$ cat src/rtl/i2c_reg_slave.sv
// I2C target with a small 8-bit register bank: write a pointer byte, then stream data
// writes or reads with auto-increment. The whole design runs on clk; SCL/SDA are oversampled.
module i2c_reg_slave #(
  parameter logic [6:0] ADDR     = 7'h4F,
  parameter int         NUM_REGS = 4
) (
  input  logic                  clk,
  input  logic                  reset,
  input  logic                  SCL,
  input  logic                  SDA_in,
  output logic                  SDA_oe,
  output logic [NUM_REGS*8-1:0] reg_out,
  output logic                  wr_strobe,
  output logic [7:0]            wr_index,
  output logic                  busy
);

  typedef enum logic [3:0] {
    ST_IDLE, ST_ADDR, ST_ADDR_ACK, ST_PTR, ST_PTR_ACK,
    ST_WDATA, ST_WDATA_ACK, ST_RDATA, ST_RDATA_ACK, ST_IGNORE
  } state_e;

  logic [1:0] scl_sync_q, sda_sync_q, arm_q;
  logic       scl_prev_q, sda_prev_q;
  logic       scl_s, sda_s, scl_rise, scl_fall, start_det, stop_det;

  state_e                   state_q, state_d;
  logic [3:0]               bit_cnt_q, bit_cnt_d;
  logic [6:0]               sh_q, sh_d, tx_q, tx_d;
  logic [7:0]               ptr_q, ptr_d, widx_q, widx_d;
  logic                     rw_q, rw_d, oe_q, oe_d, busy_q, busy_d, wstb_q, wstb_d;
  logic [NUM_REGS-1:0][7:0] regs_q, regs_d;
  logic [7:0]               byte_in, rd_byte, ptr_inc;

  always_ff @(posedge clk) begin
    if (reset) begin
      scl_sync_q <= 2'b11;
      sda_sync_q <= 2'b11;
      scl_prev_q <= 1'b1;
      sda_prev_q <= 1'b1;
      arm_q      <= 2'b00;
    end else begin
      scl_sync_q <= {scl_sync_q[0], SCL};
      sda_sync_q <= {sda_sync_q[0], SDA_in};
      scl_prev_q <= scl_sync_q[1];
      sda_prev_q <= sda_sync_q[1];
      arm_q      <= {arm_q[0], 1'b1};
    end
  end

  // Edges are masked until the synchronizers have flushed their reset value, so a bus
  // sitting at SCL=1/SDA=0 when reset drops is not mistaken for a START.
  assign scl_s     = scl_sync_q[1];
  assign sda_s     = sda_sync_q[1];
  assign scl_rise  = arm_q[1] &  scl_s & ~scl_prev_q;
  assign scl_fall  = arm_q[1] & ~scl_s &  scl_prev_q;
  assign start_det = arm_q[1] & scl_s & scl_prev_q &  sda_prev_q & ~sda_s;
  assign stop_det  = arm_q[1] & scl_s & scl_prev_q & ~sda_prev_q &  sda_s;

  assign byte_in = {sh_q, sda_s};
  assign ptr_inc = (ptr_q == 8'(NUM_REGS - 1)) ? 8'd0 : ptr_q + 8'd1;

  always_comb begin
    rd_byte = '0;
    for (int i = 0; i < NUM_REGS; i++)
      if (ptr_q == 8'(i)) rd_byte = regs_q[i];
  end

  always_comb begin
    state_d   = state_q;
    bit_cnt_d = bit_cnt_q;
    sh_d      = sh_q;
    tx_d      = tx_q;
    ptr_d     = ptr_q;
    widx_d    = widx_q;
    rw_d      = rw_q;
    oe_d      = oe_q;
    busy_d    = busy_q;
    wstb_d    = 1'b0;
    regs_d    = regs_q;
    if (stop_det || start_det) begin
      state_d   = stop_det ? ST_IDLE : ST_ADDR;
      bit_cnt_d = '0;
      oe_d      = 1'b0;
      busy_d    = 1'b0;
    end else begin
      unique case (state_q)
        ST_ADDR, ST_PTR, ST_WDATA: if (scl_rise) begin
          sh_d      = byte_in[6:0];
          bit_cnt_d = bit_cnt_q + 4'd1;
          if (bit_cnt_q == 4'd7) begin
            bit_cnt_d = '0;
            if (state_q == ST_ADDR) begin
              if (byte_in[7:1] == ADDR) begin
                state_d = ST_ADDR_ACK;
                rw_d    = byte_in[0];
                busy_d  = 1'b1;
              end else begin
                state_d = ST_IGNORE;
              end
            end else if (state_q == ST_PTR) begin
              if ({1'b0, byte_in} < 9'(NUM_REGS)) begin
                state_d = ST_PTR_ACK;
                ptr_d   = byte_in;
              end else begin
                state_d = ST_IGNORE;
              end
            end else begin
              state_d = ST_WDATA_ACK;
              wstb_d  = 1'b1;
              widx_d  = ptr_q;
              for (int i = 0; i < NUM_REGS; i++)
                if (ptr_q == 8'(i)) regs_d[i] = byte_in;
            end
          end
        end
        // First SCL fall after the byte pulls SDA low; the next one ends the ACK clock.
        ST_ADDR_ACK, ST_PTR_ACK, ST_WDATA_ACK: if (scl_fall) begin
          if (!oe_q) begin
            oe_d = 1'b1;
          end else if (state_q == ST_ADDR_ACK && rw_q) begin
            state_d = ST_RDATA;
            tx_d    = rd_byte[6:0];
            oe_d    = ~rd_byte[7];
          end else begin
            oe_d    = 1'b0;
            state_d = ST_WDATA;
            if (state_q == ST_ADDR_ACK) state_d = ST_PTR;
            if (state_q == ST_WDATA_ACK) ptr_d = ptr_inc;
          end
        end
        ST_RDATA: begin
          if (scl_rise) begin
            bit_cnt_d = bit_cnt_q + 4'd1;
          end else if (scl_fall) begin
            if (bit_cnt_q == 4'd8) begin
              state_d   = ST_RDATA_ACK;
              bit_cnt_d = '0;
              oe_d      = 1'b0;
            end else begin
              oe_d = ~tx_q[6];
              tx_d = {tx_q[5:0], 1'b0};
            end
          end
        end
        // Reaching the fall here implies the master ACKed at the preceding rise.
        ST_RDATA_ACK: begin
          if (scl_rise) begin
            if (sda_s) state_d = ST_IGNORE;
            else       ptr_d   = ptr_inc;
          end else if (scl_fall) begin
            state_d = ST_RDATA;
            tx_d    = rd_byte[6:0];
            oe_d    = ~rd_byte[7];
          end
        end
        default: ;
      endcase
    end
  end

  always_ff @(posedge clk) begin
    if (reset) begin
      state_q   <= ST_IDLE;
      bit_cnt_q <= '0;
      sh_q      <= '0;
      tx_q      <= '0;
      ptr_q     <= '0;
      widx_q    <= '0;
      rw_q      <= 1'b0;
      oe_q      <= 1'b0;
      busy_q    <= 1'b0;
      wstb_q    <= 1'b0;
      regs_q    <= '0;
    end else begin
      state_q   <= state_d;
      bit_cnt_q <= bit_cnt_d;
      sh_q      <= sh_d;
      tx_q      <= tx_d;
      ptr_q     <= ptr_d;
      widx_q    <= widx_d;
      rw_q      <= rw_d;
      oe_q      <= oe_d;
      busy_q    <= busy_d;
      wstb_q    <= wstb_d;
      regs_q    <= regs_d;
    end
  end

  assign SDA_oe    = oe_q;
  assign reg_out   = regs_q;
  assign wr_strobe = wstb_q;
  assign wr_index  = widx_q;
  assign busy      = busy_q;

endmodule

$ cat config.mk
export PLATFORM = ihp-sg13g2
export DESIGN_NAME = i2c_reg_slave
export DESIGN_NICKNAME = d
export VERILOG_FILES = /design/src/rtl/i2c_reg_slave.sv
export SDC_FILE = /design/constraint.sdc
export NUM_CORES = 1
export LEC_CHECK = 0
export BUFFER_PORTS_ARGS = -buffer_cell sg13g2_buf_2
export CORE_MARGIN = 18
export CORE_UTILIZATION = 30
export DETAILED_ROUTE_END_ITERATION = 12
export GPL_TIMING_DRIVEN = 1
export PLACE_DENSITY = 0.46
export SLEW_MARGIN = 20
export SYNTH_ARGS = -nofsm -noshare
export SYNTH_HDL_FRONTEND = slang
export SYNTH_SLANG_ARGS = --single-unit
$ cat constraint.sdc
create_clock -name clk -period 2.7 [get_ports clk]
set_input_delay 0.135 -clock clk [delete_from_list [all_inputs] [get_ports clk]]
set_output_delay 0.135 -clock clk [all_outputs]
set_load 0.01 [all_outputs]
Word-level counts from Yosys, hierarchy flattened
Index checks and enable logic that the tools add are counted.
{"block": "totals", "register_bits": 82, "out_inout_bits": 43, "in_bits": 4, "elab_cells": 172}
{"block": "classes", "n_lt_le_gt_ge": 1, "eq_ne": 42, "reduce_logical": 24, "n_bitwise": 21, "muxes": 62, "addsub": 2}
{"operator": "two-way mux 8 bit", "n": 16}
{"operator": "two-way mux 4 bit", "n": 20}
{"operator": "two-way mux 7 bit", "n": 8}
{"operator": "!= test 2 bit, second input constant", "n": 17}
{"operator": "AND reduction 7 bit", "n": 4}
{"operator": "!= test 3 bit, second input constant", "n": 9}
{"operator": "case mux 8 bit (3 select lines)", "n": 1}
{"operator": "case mux 7 bit (3 select lines)", "n": 1}
{"operator": "equality test 4 x 3 -> 1 bit, second input constant", "n": 5}
{"operator": "AND reduction 10 bit", "n": 2}
{"operator": "AND reduction 6 bit", "n": 3}
{"operator": "equality test 8 x 2 -> 1 bit, second input constant", "n": 2}
{"operator": "case mux 4 bit (4 select lines)", "n": 1}
{"operator": "AND reduction 13 bit", "n": 1}
{"operator": "inverter 1 bit", "n": 12}
{"operator": "two-way mux 1 bit", "n": 11}
{"operator": "bitwise AND 1 bit", "n": 9}
{"operator": "adder 8 x 1 -> 8 bit, second input constant", "n": 1}
{"operator": "equality test 4 x 2 -> 1 bit, second input constant", "n": 2}
{"operator": "equality test 4 bit, second input constant", "n": 2}
{"operator": "equality test 8 x 1 -> 1 bit, second input constant", "n": 1}
{"operator": "zero test 8 bit", "n": 1}
{"operator": "less-than comparator 8 x 3 -> 1 bit, second input constant", "n": 1}
{"operator": "!= test 4 bit, second input constant", "n": 2}
{"operator": "17 further kinds", "n": 20}

Longest topological paths before layout
Gate-level depths: netlist (run 1).
{"block": "logic_depth", "word_depth": 10, "depth_mapped": 10, "depth_no_buf": 6}

Worst setup path after synthesis (run 1)
No wires, ideal clock.
{"block": "synth_path", "path_type": "reg2reg", "start": "reg bit_cnt_q[1]", "end": "reg regs_q, in the netlist reg_out[5]", "setup_time_ns": 0.130, "t_arrival_ns": 1.290, "stages_incl_launch_ff": 10, "n_path_buf": 3, "slack_ns": 1.280, "required_ns": 2.570, "period_less_slack_ns": 1.420, "path_cell_list": "dfrbpq_1 -> buf_8 -> nand3_1 -> nor3_2 -> nand4_1 -> buf_4 -> nor4_2 -> buf_8 -> nand2b_1 -> a21oi_2"}
{"block": "synth_via", "elab_chain_len": 2}
{"item": "start: declaration", "line": "28", "rtl": "logic [3:0] bit_cnt_q, bit_cnt_d;"}
{"item": "start signal: assignment", "line": "177", "rtl": "bit_cnt_q <= bit_cnt_d;"}
{"item": "equality test 4 x 3 -> 1 bit", "line": "91", "rtl": "if (bit_cnt_q == 4'd7) begin"}
{"item": "AND reduction 7 bit (no line)"}
{"item": "end signal: assignment", "line": "186", "rtl": "regs_q <= regs_d;"}
{"item": "end: declaration", "line": "32", "rtl": "logic [NUM_REGS-1:0][7:0] regs_q, regs_d;"}
Every way passes these cells.
A chain may end at the register's enable or synchronous reset.

Final worst setup path (run 1)
{"block": "layout_path", "start": "reg scl_sync_q[1]", "end": "reg regs_q, in the netlist reg_out[3]"}
{"block": "layout_via", "elab_chain_len": 7, "word_cells_on_any_way": 10, "classes_between": "8 x bitwise; 2 x reduce/logical"}
{"item": "start: declaration", "line": "23", "rtl": "logic [1:0] scl_sync_q, sda_sync_q, arm_q;"}
{"item": "start signal: assignment", "line": "43", "rtl": "scl_sync_q <= {scl_sync_q[0], SCL};"}
{"item": "bitwise AND 1 bit *", "line": "55, 57, 58"}
{"item": "bitwise AND 1 bit", "line": "57, 58"}
{"item": "bitwise AND 1 bit (on tied branches) (2 in a row)", "line": "58, 57"}
{"item": "logical OR 1 bit", "line": "81", "rtl": "if (stop_det || start_det) begin"}
{"item": "inverter 1 bit (no line)"}
{"item": "AND reduction 7 bit (no line) *"}
Every way passes the cells marked *; elsewhere a longest branch is shown, timed or not.

==> results of run 1 <==
==> registers in the layout, summed over array words and instances, names as in the netlist, 2 cells and up <==
signal      flops
wr_index        8
scl_sync_q      2
ptr_q           8
reg_out        32
arm_q           2
state_q         4
bit_cnt_q       4
sda_sync_q      2
tx_q            7
sh_q            7
==> cell families after synthesis <==
kind of cell,count (synthesis),share of synthesized area [%]
and+or+nand+nor,226,24.6
AOI/OAI and AO/OA,100,12.2
DFF,82,48.5
buffers and inverters,60,5.94
muxes,30,8.50
xor gates and xnor gates,1,0.175
other,1,0.0876
==> cell type report <==
cell class | instances | area [sq um]
fill | 1747 | 16900
sequential | 82 | 4020
multi-input combinational | 357 | 3770
clock buffer | 17 | 749
timing repair buffer | 87 | 733
tie | 82 | 595
clock inverter | 14 | 76.2
inverter | 13 | 70.8
==> what timing repair did <==
item,in CTS,in global routing
endpoints found under the hold margin,2,0
endpoints found under the setup margin,0,0
hold buffers,2,0
==> power breakdown <==
| group | total [mW] | internal, mW | switching (mW) |
|---|---|---|---|
| sequential | 1.64 | 1.64 | 0.00352 |
| combinational | 0.0587 | 0.0207 | 0.0379 |
| clock | 1.32 | 0.902 | 0.418 |
| total | 3.02 | 2.56 | 0.460 |
==> path summary, 6_finish.rpt <==
path,end,depth (start not counted)
setup / recovery,reg_out[3],7
hold / removal,arm_q[1],2
setup reg to reg,reg_out[3],7
hold reg to reg,arm_q[1],1
==> through the flow <==
stage	util [%]	power [mW]	hold WS (ns)	cell area [sq um]
floorplan	-	1.70	0.240	8870
global placement	34.0	1.71	0.260	9150
finish	37.2	3.02	0.0492	10000
detailed placement	34.0	1.71	0.261	9150
CTS	37.2	3.05	0.0403	10000
global route	37.2	3.11	0.0481	10000
==> layer usage <==
| metal | track usage (%) | wire length, um |
|---|---|---|
| Metal5 | 0 | 0 |
| Metal3 | 9.74 | 8120 |
| Metal4 | 0 | 486 |
| Metal2 | 15.0 | 9390 |
==> synth_stat cells <==
library cell  instances
a21o_1                4
a21oi_1              45
a21oi_2               8
a221oi_1              5
a22oi_1              10
and2_1               34
and3_1                3
and4_1                4
buf_1                33
buf_2                 9
buf_4                 2
buf_8                 3
dfrbpq_1             82
inv_1                13
mux2_1               22
mux4_1                8
nand2_1              50
nand2_2               8
nand2b_1             22
nand3_1              12
nand3b_1              4
nand4_1               7
nor2_1               29
nor2b_1               8
nor2b_2               1
nor3_1               18
nor3_2                1
nor4_1                4
nor4_2                1
o21ai_1              28
or2_1                14
or3_1                 4
or4_1                 2
tiehi                 1
xnor2_1               1
==> critical path, stage by stage, from the launching register on <==
cell	delay, ns
dfrbpq_1	0.23
nand3b_1	0.26
nor3_2	0.20
nand4_1	0.33
nor4_2	0.36
buf_1	0.26
nand2b_1	0.13
a21oi_2	0.06
==> impl_metrics.json, run 1 <==
{
  "status": "finished with violations",
  "violations": "fanout limit",
  "die_area_sq_um": 40900,
  "antenna_found_initial": 0,
  "cts_buffer_depth": 2,
  "leakagePower_nw": 1100,
  "slew_headroom_pct": 79.6,
  "synth_warnings": 1,
  "period_minus_slack_ns": 1.95,
  "cts_tree": "built",
  "start_util_pct": 30.8,
  "setup_tns_ns": 0,
  "die_x_um": 202,
  "clk_latency_ns": 0.30,
  "r2r_start": "scl_sync_q[1]",
  "worstHoldStart": "reset",
  "tightest_slew_ns": 0.511,
  "antenna_left": 0,
  "fanout_violations": 1,
  "end_kind": "flop",
  "post-route-period-util_pct": 72.2,
  "fp-row-count": 43,
  "yosysSeqAreaShare_pct": 48.5,
  "vias": 3831,
  "start_kind": "flop",
  "grt_overflow_total": 0,
  "synth_area_leader_cell": "dfrbpq_1",
  "taps": 0,
  "max_clock_freq_mhz": 513,
  "num_antenna_cells": 0,
  "cp.required_ns": 2.87,
  "hold_class": "input pin to flop",
  "irDropWorstVdd_uv": 27300,
  "final_cells": 652,
  "port-buffer-count": 46,
  "reg2reg_slack_ns": 0.75,
  "slew_violations": 0,
  "crit_arrival_ns": 2.12,
  "io_pins": 47,
  "syn2layout_area_growth_pct": 20.8,
  "synth_cells": 500,
  "ctsRootBufferMaster": "buf_8",
  "cp_max_fo": 8,
  "drc": 0,
  "clkTransAtPathRegs_ns": 0.03,
  "finalClockSkew_ns": 0.00326,
  "core_region_area_sq_um": 26900,
  "numCtsBuffers": 17,
  "cts_resized": 0,
  "p_per_area_nw_per_um2": 302,
  "fin_nets": 644,
  "routabilityCongestion": 0.491,
  "grtUsageTotal_pct": 6.04,
  "synth_cell_types": 35,
  "drive_gt1_share_pct": 12.6,
  "clock_sinks": 82,
  "final_cell_mix": "dfrbpq_1 (82), tiehi (82), nand2_1 (50)",
  "dpl.cell_count": 619,
  "hpwl_mm": 13.7,
  "hold_violations": 0,
  "crit_path_start": "scl_sync_q[1]",
  "synth_top_area_share_pct": 48.5,
  "grt_pass1_vias": 4004,
  "firstDrtPassIters": 6,
  "criticalPathCategory": "flop to flop",
  "wire_per_inst_um": 27.6,
  "pre_cts_slack_ns": 0.791,
  "yosys-top-cells-area": "dfrbpq_1 (49%), a21oi_1 (4.9%), mux2_1 (4.8%)",
  "drt_iter0_markers": 226,
  "cts_setup_buffers": 0,
  "worst_slack_ns": 0.751,
  "htreeDepth": 4,
  "ys_ff_latch": 82,
  "via_per_inst": 5.88,
  "syn-mean-instance-area_sq_um": 16.6,
  "grt_start_max_net_pins": 17,
  "syn_area_sq_um": 8280,
  "maxCapViolations": 0,
  "finalSetupViolations": 0,
  "rsz0062_at_grt": "false",
  "die_y_um": 202,
  "grt_pass1_wl_mm": 27.8,
  "wl_mm": 18.0
}
Note: power is estimated with default switching activity, not from simulation.
==> inputs of run 2 (changes only) <==
--- a/config.mk
+++ b/config.mk
@@ -5,12 +5,13 @@
 export SDC_FILE = /design/constraint.sdc
 export NUM_CORES = 1
 export LEC_CHECK = 0
+export ABC_AREA = 1
 export BUFFER_PORTS_ARGS = -buffer_cell sg13g2_buf_2
 export CORE_MARGIN = 18
 export CORE_UTILIZATION = 30
 export DETAILED_ROUTE_END_ITERATION = 12
 export GPL_TIMING_DRIVEN = 1
-export PLACE_DENSITY = 0.46
+export PLACE_DENSITY = 0.47
 export SLEW_MARGIN = 20
 export SYNTH_ARGS = -nofsm -noshare
 export SYNTH_HDL_FRONTEND = slang
==> constraint.sdc (replaced) <==
create_clock -name clk -period 1.9 [get_ports clk]
set_input_delay 0.095 -clock clk [delete_from_list [all_inputs] [get_ports clk]]
set_output_delay 0.095 -clock clk [all_outputs]
set_load 0.01 [all_outputs]
==> run 2 against run 1 <==
Against the previous run:
- the run still ends with fanout limit unresolved
- clock power is 42% higher
- clock skew increased by 0.0017 ns
- non-clock buffer count down 5
- design area shrank 1.7%
- worst setup slack got worse by 0.43 ns
- largest cell class unchanged
- cell count up 10%
- global-route usage grew 0.29 points
- register-to-register slack lost 0.43 ns
==> impl_metrics.json, run 2 <==
{
  "die_area_sq_um": 39900,
  "fp-row-count": 43,
  "start_util_pct": 30.3,
  "yosys-top-cells-area": "dfrbpq_1 (50%), a21oi_1 (8.9%), o21ai_1 (7.3%)",
  "clk_latency_ns": 0.30,
  "synth_compound_gate_area_share_pct": 18.3,
  "route.metal3.wl_mm": 8.40,
  "yosysSeqAreaShare_pct": 49.9,
  "final_cell_mix": "dfrbpq_1 (82), tiehi (82), a21oi_1 (79)",
  "leakagePower_nw": 1080,
  "drc": 0,
  "period_minus_slack_ns": 1.58,
  "num_antenna_cells": 0,
  "synth_comb_area_leader": "simple AND/OR/NAND/NOR gates",
  "synth_cell_types": 28,
  "hold_violations": 0,
  "cts_resized": 0,
  "ys_ff_latch": 82,
  "crit_arrival_ns": 1.75,
  "status": "finished with violations",
  "die_y_um": 200,
  "synth_top_area_share_pct": 49.9,
  "antenna_left": 0,
  "drt_iter0_markers": 189,
  "synth_cells": 548,
  "fanout_violations": 1,
  "grtUsageTotal_pct": 6.33,
  "reg2reg_depth": 9,
  "reg2reg_slack_ns": 0.32,
  "syn_area_sq_um": 8050,
  "slew_violations": 0,
  "finalClockSkew_ns": 0.00500,
  "taps": 0,
  "synth-simple-area-share_pct": 22.3,
  "post-route-period-util_pct": 83.0,
  "setup_tns_ns": 0,
  "largest_reg_flops": 32,
  "grt_pass1_vias": 4208,
  "cp.required_ns": 2.08,
  "max_clock_freq_mhz": 634,
  "irDropWorstVdd_uv": 17400,
  "port-buffer-count": 46,
  "cts_tree": "built",
  "ys_dominant_reg_cell": "dfrbpq_1",
  "antenna_found_initial": 0,
  "hold_end": "arm_q[1]",
  "syn-mean-instance-area_sq_um": 14.7,
  "cp_cell_sequence": "nor2_1 > o21ai_1 > nand2_2 > nor2_2 > nand2_2 > buf_1 > nand2_1 > nand2_1 > a21oi_2",
  "final_cells": 718,
  "numCtsBuffers": 17,
  "crit_slowest_cell": "dfrbpq_1",
  "grt_pass1_wl_mm": 28.0,
  "start_kind": "flop",
  "synth_warnings": 1,
  "drive_gt1_share_pct": 14.9,
  "timing.rr.end": "ptr_q[3]",
  "core_region_area_sq_um": 26500,
  "yosysMostFrequentCell": "dfrbpq_1",
  "violations": "fanout limit",
  "synth_top_cells_by_count": "dfrbpq_1 (82), a21oi_1 (79), nand2_1 (77)",
  "cts_buffer_depth": 2,
  "worstHoldStart": "arm_q[0]",
  "r2r_start": "sda_sync_q[1]",
  "wl_mm": 17.9,
  "synthXorXnorAreaFrac_pct": 0.180,
  "wl_metal2_mm": 9.18,
  "grt_start_max_net_pins": 17,
  "dpl.cell_count": 684,
  "maxCapViolations": 0,
  "end_kind": "flop",
  "htreeDepth": 4,
  "criticalPathCategory": "flop to flop",
  "fin_nets": 710,
  "min_path_cells": 1,
  "hpwl_mm": 14.1,
  "die_x_um": 200,
  "cp_max_fo": 8,
  "io_pins": 47,
  "hold_class": "flop to flop",
  "clkTransAtPathRegs_ns": 0.03,
  "slew_headroom_pct": 88.1,
  "vias": 3929,
  "ctsRootBufferMaster": "buf_8",
  "p_per_area_nw_per_um2": 569,
  "grt_overflow_total": 0,
  "via_per_inst": 5.47,
  "synth.area.mux_share_pct": 0,
  "wire_per_inst_um": 25.0,
  "tightest_slew_ns": 0.298,
  "cp_slowest_stage_delay_ns": 0.36,
  "finalSetupViolations": 0,
  "wl_metal4_um": 351,
  "firstDrtPassIters": 4,
  "rsz0062_at_grt": "false",
  "synth_area_leader_cell": "dfrbpq_1",
  "routabilityCongestion": 0.482,
  "syn2layout_area_growth_pct": 22.2,
  "clock_sinks": 82
}
## run 2: worst max path at each step
stage | slack (ns) | start | cells after the start | to
final | 0.32 | sda_sync_q[1] | 9 | ptr_q[3]
after global routing | 0.16 | sda_sync_q[1] | 9 | ptr_q[5]
after CTS | 0.31 | sda_sync_q[1] | 9 | ptr_q[3]
after detailed placement | 0.32 | sda_sync_q[1] | 9 | ptr_q[3]
after global placement | 0.30 | sda_sync_q[1] | 9 | ptr_q[3]
after floorplan | 0.75 | sda_sync_q[1] | 10 | ptr_q[2]
## run 2: what timing repair did
item	in CTS	in global routing
setup buffers	0	0
hold endpoints to repair	5	0
hold buffers	3	0
## run 2: cells by family after synthesis
| logic type | Yosys count |
|---|---|
| AND/OR/NAND/NOR | 217 |
| AO/OA/AOI/OAI | 158 |
| buffers and inverters | 89 |
| flip-flops | 82 |
| XOR/XNOR | 1 |
| other | 1 |
## run 2: cell type report
cell class	instances	area [sq um]
clock inverters	14	76.2
repair buffers	82	708
multi-input cells	376	3280
fillers	1753	16700
flip-flops and latches	82	4020
inverters	65	412
tie cells	82	595
clock buffers	17	749
## run 2: worst max-delay path, delay by kind of cell (launching register included)
family / cells / cell delay (ns)
AND/OR/NAND/NOR: 6 / 0.58
flip-flops: 1 / 0.36
AO/OA/AOI/OAI: 2 / 0.32
buffers and inverters: 1 / 0.19
## run 2: layer usage
layer / GRT usage, % / vias to the layer above / part of all wire (%)
Metal2: 14.9 / 1765 / 51
Metal4: 0.100 / 0 / 2.0
Metal5: 0 / - / 0
Metal3: 10.7 / 57 / 47
Metal1: - / 2107 / -
## run 2: stage by stage
stage / power, mW / area (sq um) / hold slack, ns / setup WS, ns / utilization, %
final: 5.59 / 9830 / 0.262 / 0.324 / 37.1
after global routing: 5.87 / 9830 / 0.284 / 0.163 / 37.1
after CTS: 5.64 / 9830 / 0.266 / 0.310 / 37.1
after detailed placement: 3.72 / 8960 / 0.254 / 0.317 / 33.8
after global placement: 3.73 / 8960 / 0.252 / 0.302 / 33.8
after floorplan: 3.51 / 8630 / 0.192 / 0.746 / -
## run 2: power breakdown
group / total, mW / internal, mW / switching, mW
Clock: 1.88 / 1.28 / 0.598
Combinational: 1.16 / 0.380 / 0.785
Sequential: 2.54 / 2.47 / 0.0720
Total: 5.59 / 4.13 / 1.46
